### src/rtl/spike_aer_encoder.sv
// Converts a block-major spike raster stream into address-event packets {block, neuron, value}.
// Define AER_TIMESTAMP_EN to prepend a 16-bit per-frame cycle timestamp to every event.
module spike_aer_encoder #(
    parameter int T  = 8,
    parameter int N  = 16,
    parameter int NN = 16,
    parameter int NU = 8,
    localparam int TA = $clog2(T),
    localparam int NA = $clog2(N),
    localparam int CW = $clog2(T*N+1),
`ifdef AER_TIMESTAMP_EN
    localparam int DW = TA+NA+NU+16
`else
    localparam int DW = TA+NA+NU
`endif
) (
    input  logic          aclk,
    input  logic          aresetn,
    input  logic          s_axis_tvalid,
    output logic          s_axis_tready,
    input  logic [NN-1:0] s_axis_tdata,
    input  logic [NU-1:0] s_axis_tuser,
    input  logic          s_axis_tlast,
    output logic          m_aer_tvalid,
    input  logic          m_aer_tready,
    output logic [DW-1:0] m_aer_tdata,
    output logic          m_aer_tlast,
    output logic          frame_done,
    output logic [CW-1:0] spike_count,
    output logic          frame_error
);

    typedef enum logic [0:0] {RUN = 1'b0, FLUSH = 1'b1} state_t;

    localparam logic [TA-1:0] BLK_MAX = TA'(T-1);
    localparam logic [NA-1:0] NRN_MAX = NA'(N-1);
    localparam logic [CW-1:0] CNT_MAX = CW'(T*N);

    state_t        state_r;
    logic [TA-1:0] blk_r;
    logic [NA-1:0] nrn_r;
    logic          pend_valid_r;
    logic [DW-1:0] pend_data_r;
    logic          out_valid_r;
    logic          out_last_r;
    logic [DW-1:0] out_data_r;
    logic [CW-1:0] cnt_r;
    logic [CW-1:0] frame_cnt_r;
    logic [CW-1:0] spike_count_r;
    logic          frame_done_r;
    logic          frame_error_r;

    logic          out_free_s;
    logic          drain_s;
    logic          accept_s;
    logic          spk_s;
    logic          last_idx_s;
    logic          eof_s;
    logic [DW-1:0] new_ev_s;
    logic          unused_s;

    function automatic logic [CW-1:0] sat_inc(input logic [CW-1:0] c, input logic inc);
        logic [CW-1:0] r;
        if (inc && (c != CNT_MAX)) r = c + CW'(1);
        else                       r = c;
        return r;
    endfunction

    assign drain_s       = out_valid_r & m_aer_tready;
    assign out_free_s    = ~out_valid_r | m_aer_tready;
    assign s_axis_tready = aresetn & (state_r == RUN) & out_free_s;
    assign accept_s      = s_axis_tvalid & s_axis_tready;
    assign spk_s         = (s_axis_tuser != {NU{1'b0}});
    assign last_idx_s    = (blk_r == BLK_MAX) & (nrn_r == NRN_MAX);
    assign eof_s         = accept_s & (s_axis_tlast | last_idx_s);
    assign unused_s      = ^s_axis_tdata;

`ifdef AER_TIMESTAMP_EN
    logic [15:0] ts_r;
    logic [15:0] ts_now_s;
    logic        first_s;

    assign first_s  = (blk_r == {TA{1'b0}}) & (nrn_r == {NA{1'b0}});
    assign ts_now_s = first_s ? 16'd0 : ts_r;
    assign new_ev_s = {ts_now_s, blk_r, nrn_r, s_axis_tuser};

    // Free-running stamp, restarted by the first accepted beat of each frame
    always_ff @(posedge aclk or negedge aresetn) begin
        if (!aresetn) begin
            ts_r <= 16'd0;
        end else if (accept_s && first_s) begin
            ts_r <= 16'd1;
        end else begin
            ts_r <= ts_r + 16'd1;
        end
    end
`else
    assign new_ev_s = {blk_r, nrn_r, s_axis_tuser};
`endif

    // Index counters, one-deep pending event, output register and frame bookkeeping
    always_ff @(posedge aclk or negedge aresetn) begin
        if (!aresetn) begin
            state_r       <= RUN;
            blk_r         <= {TA{1'b0}};
            nrn_r         <= {NA{1'b0}};
            pend_valid_r  <= 1'b0;
            pend_data_r   <= {DW{1'b0}};
            out_valid_r   <= 1'b0;
            out_last_r    <= 1'b0;
            out_data_r    <= {DW{1'b0}};
            cnt_r         <= {CW{1'b0}};
            frame_cnt_r   <= {CW{1'b0}};
            spike_count_r <= {CW{1'b0}};
            frame_done_r  <= 1'b0;
            frame_error_r <= 1'b0;
        end else begin
            frame_done_r <= 1'b0;
            if (drain_s) begin
                out_valid_r <= 1'b0;
                if (out_last_r) begin
                    frame_done_r  <= 1'b1;
                    spike_count_r <= frame_cnt_r;
                end
            end
            if (accept_s) begin
                // early tlast or missing tlast at the final index
                if (s_axis_tlast ^ last_idx_s) frame_error_r <= 1'b1;
                if (eof_s) begin
                    blk_r <= {TA{1'b0}};
                    nrn_r <= {NA{1'b0}};
                end else if (nrn_r == NRN_MAX) begin
                    nrn_r <= {NA{1'b0}};
                    blk_r <= blk_r + TA'(1);
                end else begin
                    nrn_r <= nrn_r + NA'(1);
                end
            end
            case (state_r)
                RUN: begin
                    if (eof_s) begin
                        cnt_r       <= {CW{1'b0}};
                        frame_cnt_r <= sat_inc(cnt_r, spk_s);
                        if (spk_s && pend_valid_r) begin
                            out_valid_r <= 1'b1;
                            out_data_r  <= pend_data_r;
                            out_last_r  <= 1'b0;
                            pend_data_r <= new_ev_s;
                            state_r     <= FLUSH;
                        end else if (spk_s) begin
                            out_valid_r <= 1'b1;
                            out_data_r  <= new_ev_s;
                            out_last_r  <= 1'b1;
                        end else if (pend_valid_r) begin
                            out_valid_r  <= 1'b1;
                            out_data_r   <= pend_data_r;
                            out_last_r   <= 1'b1;
                            pend_valid_r <= 1'b0;
                        end else begin
                            frame_done_r  <= 1'b1;
                            spike_count_r <= {CW{1'b0}};
                        end
                    end else if (accept_s && spk_s) begin
                        cnt_r <= sat_inc(cnt_r, 1'b1);
                        if (pend_valid_r) begin
                            out_valid_r <= 1'b1;
                            out_data_r  <= pend_data_r;
                            out_last_r  <= 1'b0;
                        end
                        pend_data_r  <= new_ev_s;
                        pend_valid_r <= 1'b1;
                    end
                end
                FLUSH: begin
                    if (out_free_s) begin
                        out_valid_r  <= 1'b1;
                        out_data_r   <= pend_data_r;
                        out_last_r   <= 1'b1;
                        pend_valid_r <= 1'b0;
                        state_r      <= RUN;
                    end
                end
                default: state_r <= RUN;
            endcase
        end
    end

    assign m_aer_tvalid = out_valid_r;
    assign m_aer_tdata  = out_data_r;
    assign m_aer_tlast  = out_last_r;
    assign frame_done   = frame_done_r;
    assign spike_count  = spike_count_r;
    assign frame_error  = frame_error_r;

endmodule

### config.mk
export PLATFORM = asap7
export DESIGN_NAME = spike_aer_encoder
export DESIGN_NICKNAME = d
export VERILOG_FILES = /design/src/rtl/spike_aer_encoder.sv
export SDC_FILE = /design/constraint.sdc
export NUM_CORES = 1
export LEC_CHECK = 0
export ABC_AREA = 0
export BUFFER_PORTS_ARGS = -buffer_cell BUFx2_ASAP7_75t_R
export CAP_MARGIN = 0
export CORE_MARGIN = 1.2
export CORE_UTILIZATION = 53
export CORNER = BC
export CTS_CLUSTER_SIZE = 20
export DETAILED_ROUTE_END_ITERATION = 16
export GPL_ROUTABILITY_DRIVEN = 0
export GPL_TIMING_DRIVEN = 0
export PLACE_DENSITY_LB_ADDON = 0.15
export SYNTH_ARGS = -nofsm -noshare
export SYNTH_HDL_FRONTEND = slang
export SYNTH_SLANG_ARGS = --single-unit
### constraint.sdc
# times in ps, capacitances in fF
create_clock -name aclk -period 220 [get_ports aclk]
set_clock_uncertainty 15 [all_clocks]
set_input_delay 22 -clock aclk [delete_from_list [all_inputs] [get_ports aclk]]
set_output_delay 22 -clock aclk [all_outputs]
set_load 0.5 [all_outputs]
==> flow_summary.toml, run 1 <==
[synthesis]
synth_fa_ha_area_share_pct = 0.2239
synth_comb_area_leader = "compound AO/OA/AOI/OAI gates"
synth-main-ff-cell = "DFFASRHQNx1"
synth_compound_area_share_pct = 29.03
yosysSeqAreaShare_pct = 43.33
syn_inst = 411
syn_avg_cell_area_um2 = 0.1426
yosys.area_share.xor_xnor_pct = 3.010
synth.distinct_cells = 36
yosys_register_bits = 67
synthesis.area_um2 = 58.61
async_flop_share_pct = 100.0
yosysWarningCount = 1
yosys.area_share.simple_pct = 15.32

[setup_path]
ff2ff_setup_slack_ps = -7
worst-path-max-fanout = 5
timing.rr.start = "blk_r[1]"
r2r_end = "m_aer_tdata[11]"
worst-path-buf-inv = 2
slowest_stage = "DFFASRHQNx1"
crit_chain = "OR3x1, OAI21x1, BUFx6f, OAI21x1, BUFx3, AO21x1, AO222x2"
reg2regPathDepth = 7
crit_top_cell = "OAI21x1"
worst_path_dominant_cell_family = "compound AO/OA/AOI/OAI gates"
critPathRequiredTime_ps = 249
max_stage_delay_ps = 59
arrival_ps = 255
end_kind = "flop"
path_class = "reg2reg"
cp-start-kind = "flop"

[sta]
slew_viol_final = 0
worst_pin_slew_ps = 248.1
period_share_pct = 103.1
fmax_mhz = 4410
slew_headroom_pct = 22.47
hold_viol = 0
setup_viol = 24
fin_ws_ps = -6.755
rsz0062_at_grt = "true"
final.min_clock_period_ps = 226.8

[die]
dieWidth_um = 12.92
dieArea_um2 = 166.8
io_pins = 57
coreArea_um2 = 106.9
rows = 38
die_h_um = 12.92
start_util_pct = 54.81

[global_route]
grt_pass1_wl_um = 2113
grt_pass1_vias = 4206
grt_max_degree = 68
grt_util_all_layers_pct = 9.941
grt_remaining_overflow = 0

[finish]
layout-drive-gt1-share_pct = 44.07
area_growth_pct = 29.08
finish.net_count = 623
fin_cells = 675
multi_input_area_um2 = 29.19
n_fill_cell = 550
seq_area_um2 = 25.40
antenna_cells = 0

[power]
p_total_mw = 2.242
p_leak_nw = 40.97
vdd_drop_max_uv = 13510
p_per_area_mw_per_mm2 = 29640

[outcome]
violations = "setup timing"
status = "complete, but fails checks"

[clocking]
clk_pin_slew_worst_paths_ps = 28
clock_path_buffers = 2
cts_tree = "built"
numClockSinks = 67
htree_levels = 3
insertion_delay_ps = 48
cts_buffers = 9
cts-root-buf = "BUFx2"

[drt]
drtPass1Iterations = 4
vias = 4711
routed_wirelength_um = 1338
antenna_left = 0
avgViaCountPerCell = 6.979
drt_iter0_markers = 128
wl_per_cell_um = 1.982
drc = 0

[place]
post-dp-hpwl_um = 853.8
dp.cells = 593
io_buffers = 40

[min_path]
min_from = "s_axis_tlast"
worstHoldPathType = "in2reg"
min_path_cells = 4
hold_end = "blk_r[0]"

[run]
maxCapViolations = 0
==> final cells by class <==
| type | count | share of cell area (%) |
|---|---|---|
| buffer | 27 | 3.816 |
| clock buffer | 11 | 1.407 |
| clock inverter | 5 | 0.5589 |
| inverter | 49 | 2.833 |
| multi-input combinational | 261 | 38.58 |
| sequential | 67 | 33.57 |
| tap | 76 | 2.929 |
| tie | 67 | 3.874 |
| timing repair buffer | 112 | 12.43 |
==> repair_timing <==
action                                 4_1_cts  5_1_grt
gates resized for setup                     35       20
cloned                                       6        1
pin swaps                                   26       15
endpoints found under the hold margin       80        4
setup endpoints to repair                   68       55
setup buffers                               30        9
hold buffers                                27        1
==> logic make-up (layout without fill, tap and decap cells) <==
logic type	count (synthesis)	in the layout
AO/OA/AOI/OAI	148	148
AND/OR/NAND/NOR	99	101
buffers and inverters	84	204
flip-flops	67	67
XOR/XNOR	11	11
adder cells (fa/ha/maj)	1	1
other	1	67
==> layout by cell type (no fill, tap or decap), drive strengths merged <==
cell type	count
AOI21	8
XNOR2	7
AO221	14
AND2	10
OR5	1
OR3	15
DFFASRHQN	67
MAJ	1
NAND2	32
AO211	1
AND5	1
AO32	4
OAI22	2
OR4	6
OAI21	11
AND3	7
OA31	1
AO222	2
TIEHI	67
OA211	18
OA21	35
AO22	20
OR2	4
AO21	32
XOR2	4
AND4	3
NOR2	22
BUF	150
INV	54
==> per-stage QoR <==
stage               area [um2]  setup slack, ps  util [%]  hold slack (ps)  setup TNS [ps]
floorplan                61.76           -10.09         -           -9.904          -156.7
CTS                      74.49           -11.25     69.66            2.042          -246.8
finish                   75.66           -6.755     70.75            4.146          -74.03
global route             75.66           -10.97     70.75           0.6040          -194.9
global placement         66.89           -133.6     62.56            24.24           -7312
detailed placement       66.89           -137.0     62.56            24.41           -7577
==> flip-flops by register name (all words and copies together) (netlist names) <==
register	flops
nrn_r	4
pend_valid_r	1
m_aer_tvalid	1
m_aer_tdata	15
state_r	1
frame_done	1
pend_data_r	15
cnt_r	8
blk_r	3
m_aer_tlast	1
frame_error	1
frame_cnt_r	8
spike_count	8
==> synth_stat cells (4+ instances only) <==
| cell | count | area [um2] |
|---|---|---|
| OR2x2 | 4 | 0.3499 |
| AND3x1 | 7 | 0.6124 |
| DFFASRHQNx1 | 67 | 25.40 |
| BUFx3 | 7 | 0.6124 |
| INVx1 | 49 | 2.143 |
| AO22x1 | 13 | 1.706 |
| XOR2x2 | 4 | 0.6415 |
| NAND2x1 | 31 | 2.712 |
| OR3x1 | 13 | 1.137 |
| AO32x1 | 4 | 0.4666 |
| AND2x2 | 8 | 0.6998 |
| OR4x1 | 6 | 0.6124 |
| BUFx2 | 21 | 1.531 |
| BUFx6f | 6 | 0.8748 |
| OA21x2 | 35 | 3.572 |
| NOR2x1 | 22 | 1.925 |
| AO21x1 | 32 | 2.799 |
| OAI21x1 | 11 | 1.283 |
| AOI21x1 | 8 | 0.9331 |
| OA211x2 | 18 | 2.100 |
| AO22x2 | 7 | 1.021 |
| AO221x1 | 14 | 2.041 |
| XNOR2x2 | 7 | 1.123 |
==> tightest hold or removal path, stage by stage <==
cell    delay (ps)
BUFx2           10
INVx1            6
BUFx2           22
AO32x1          20
==> routing by layer <==
layer | track usage [%] | wire length (um) | share of wire [%]
M7 | 0 | 0 | 0
M6 | 0 | 3 | 0.22
M5 | 3.282 | 41 | 3.1
M4 | 2.228 | 181 | 14
M3 | 19.60 | 655 | 49
M2 | 23.70 | 457 | 34
==> report_power, final <==
group	switching (mW)	leakage (nW)	total (mW)	internal, mW
sequential	0.106	7.71	0.802	0.696
clock	0.180	1.08	0.300	0.120
combinational	0.515	32.2	1.14	0.625
==> how the worst max path moves through the flow <==
stage	startpoint	endpoint	slack, ps	cells after the start
after floorplan	state_r	pend_data_r[9]	-10	9
after global placement	aresetn	pend_data_r[12]	-134	10
after global routing	blk_r[1]	m_aer_tdata[11]	-11	7
after detailed placement	aresetn	pend_data_r[12]	-137	10
after CTS	nrn_r[0]	m_aer_tdata[1]	-11	9
final	blk_r[1]	m_aer_tdata[11]	-7	7
No activity file was read; power rests on OpenSTA's default activity.
==> run 2, diff against run 1 <==
--- a/config.mk
+++ b/config.mk
@@ -5,11 +5,11 @@
 export SDC_FILE = /design/constraint.sdc
 export NUM_CORES = 1
 export LEC_CHECK = 0
-export ABC_AREA = 0
+export ABC_AREA = 1
 export BUFFER_PORTS_ARGS = -buffer_cell BUFx2_ASAP7_75t_R
 export CAP_MARGIN = 0
 export CORE_MARGIN = 1.2
-export CORE_UTILIZATION = 53
+export CORE_UTILIZATION = 54
 export CORNER = BC
 export CTS_CLUSTER_SIZE = 20
 export DETAILED_ROUTE_END_ITERATION = 16
==> run 2 against run 1 <==
Against the previous run: the run still ends with setup timing unresolved; synthesized area up 12%; sequential share of layout area fell by 2.3 points; combinational power rose by 17%; power increased by 11%; die area increased by 7.7%; critical path depth is 2 higher; global-route usage shrank 0.12 points; final cell count grew 13%.
==> flow_summary.toml, run 2 <==
[power]
p_leak_nw = 42.71
p_per_area_mw_per_mm2 = 30480
vdd_drop_max_uv = 12810
p_total_mw = 2.479

[sta]
slew_headroom_pct = 26.11
period_share_pct = 101.0
setup_viol = 6
rsz0062_at_grt = "true"
final.min_clock_period_ps = 222.2
fmax_mhz = 4501
worst_pin_slew_ps = 236.5
slew_viol_final = 0
hold_viol = 0
fin_ws_ps = -2.163

[finish]
multi_input_area_um2 = 35.17
seq_area_um2 = 25.40
fin_cells = 762
area_growth_pct = 24.38
antenna_cells = 0
finish.net_count = 708
layout_commonest_cell = "BUFx2"
layout-drive-gt1-share_pct = 32.40
n_fill_cell = 654
final_cell_mix = "BUFx2, INVx1, DFFASRHQNx1, TIEHIx1, NOR2x1"

[die]
die_h_um = 13.40
rows = 40
io_pins = 57
start_util_pct = 55.50
dieWidth_um = 13.40
dieArea_um2 = 179.6
coreArea_um2 = 117.8

[place]
dp.cells = 691
io_buffers = 40
post-dp-hpwl_um = 977.1

[drt]
vias = 4981
avgViaCountPerCell = 6.537
drt_iter0_markers = 102
antenna_left = 0
routed_wirelength_um = 1415
drc = 0
wl_per_cell_um = 1.857
drtPass1Iterations = 4

[clocking]
cts-root-buf = "BUFx4"
clk_pin_slew_worst_paths_ps = 16
cts_buffers = 9
clock_path_buffers = 2
insertion_delay_ps = 47
numClockSinks = 67
htree_levels = 3
cts_tree = "built"

[synthesis]
synthMostInstantiatedCell = "INVx1"
yosysWarningCount = 1
synth_top_cell_by_area = "DFFASRHQNx1"
synthesis.area_um2 = 65.38
yosysSeqAreaShare_pct = 38.85
synth-main-ff-cell = "DFFASRHQNx1"
synth_top_area_share_pct = 38.85
synth_comb_area_leader = "compound AO/OA/AOI/OAI gates"
synth_fa_ha_area_share_pct = 0
yosys_register_bits = 67
yosys.area_share.xor_xnor_pct = 1.472
yosys.area_share.simple_pct = 23.51
syn_avg_cell_area_um2 = 0.1295
synth.distinct_cells = 28
syn_inst = 505
synth_compound_area_share_pct = 27.79
yosys-top-cells-count = "INVx1, DFFASRHQNx1, NAND2x1, NOR2x1, OAI21x1"
async_flop_share_pct = 100.0
netlist_top_cells_area = "DFFASRHQNx1, NAND2x1, NOR2x1"

[setup_path]
timing.rr.start = "blk_r[1]"
reg2regPathDepth = 9
cp-start-kind = "flop"
ff2ff_setup_slack_ps = -2
arrival_ps = 239
r2r_end = "pend_data_r[5]"
startpoint = "blk_r[1]"
end_kind = "flop"
crit_end = "pend_data_r[5]"
path_class = "reg2reg"
critPathRequiredTime_ps = 237
worst-path-max-fanout = 6

[outcome]
status = "complete, but fails checks"
violations = "setup timing"

[global_route]
grt_remaining_overflow = 0
grt_pass1_wl_um = 2240
grt_pass1_vias = 4518
grt_util_all_layers_pct = 9.818
grt_max_degree = 68

[run]
maxCapViolations = 0

[min_path]
worstHoldPathType = "in2reg"
run 2: cell types whose count changed after synthesis, sizes merged, moves of 9 or more:
cell | previous run | this run
OA211 | 18 | 0
AO22 | 20 | 0
AO221 | 14 | 0
AOI21 | 8 | 42
BUF | 35 | 24
INV | 49 | 78
OR3 | 14 | 0
NAND2 | 32 | 68
NOR2 | 22 | 65
OAI21 | 11 | 44
AOI22 | 0 | 9
run 2: worst min-delay path by stage:
stage / startpoint / cells after the start / slack [ps] / end
5_1_grt: s_axis_tuser[6] / 5 / 0.4 / pend_data_r[6]
6_report: s_axis_tuser[6] / 5 / 2 / pend_data_r[6]
3_5_place_dp: m_aer_tlast / 1 / 24 / m_aer_tlast
3_3_place_gp: m_aer_tlast / 1 / 23 / m_aer_tlast
4_1_cts: s_axis_tuser[6] / 5 / 0.4 / pend_data_r[6]
2_1_floorplan: aresetn / 0 / -10 / blk_r[0]
run 2: worst max-delay path: stages, from the launching register on:
cell         delay (ps)
DFFASRHQNx1          47
NOR2x1               17
NAND2x1              10
OAI21x1              21
NAND2x2              15
INVx3                12
AO21x2               28
BUFx6f               20
NOR2x1                9
AOI21x1               9
run 2: final cells by class:
cell class	count	area share, %
buffer	22	2.851
clock buffer	13	2.008
clock inverter	1	0.08965
inverter	78	4.375
multi-input combinational	335	43.25
sequential	67	31.24
tap	80	2.869
tie	67	3.604
timing repair buffer	99	9.718
run 2: power breakdown:
group / switching (mW) / internal (mW) / total, mW
Sequential: 0.121 / 0.684 / 0.805
Combinational: 0.724 / 0.605 / 1.33
Clock: 0.159 / 0.187 / 0.345
Total: 1.00 / 1.47 / 2.48
run 2: per-stage QoR:
step                setup TNS [ps]  instance area [um2]  hold WS [ps]  util, %  setup slack (ps)
finish                      -10.07                81.31         1.713    69.02            -2.163
global route                -68.63                81.31        0.4251    69.02            -5.750
global placement             -7755                73.53         23.29    62.41            -129.9
detailed placement           -7780                73.53         23.91    62.41            -130.1
CTS                         -50.71                80.19        0.3865    68.07            -4.555
floorplan                   -329.2                68.28        -9.904        -            -12.11
run 2: kinds of logic (layout without fill, tap and decap cells):
kind of cell / after synthesis / in the layout
AOI/OAI and AO/OA: 163 / 163
xor gates and xnor gates: 6 / 6
buffers and inverters: 102 / 213
DFF: 67 / 67
other: 1 / 67
and+or+nand+nor: 166 / 166
run 2: repair_timing:
action | CTS | global route
hold buffers | 27 | 0
setup endpoints to repair | 68 | 50
gates resized for setup | 40 | 13
pin swaps | 5 | 8
setup buffers | 20 | 8
hold endpoints to repair | 85 | 0
cloned | 4 | 0
run 2: per-layer routing:
layer	wire length, um	share of wire (%)	global-route usage, %	vias up
M7	0	0	0	-
M2	537	38	24.23	2742
M4	164	12	2.562	33
M1	-	-	-	1893
M3	681	48	18.79	313
M5	31	2.2	2.569	0
M6	0	0	0	0
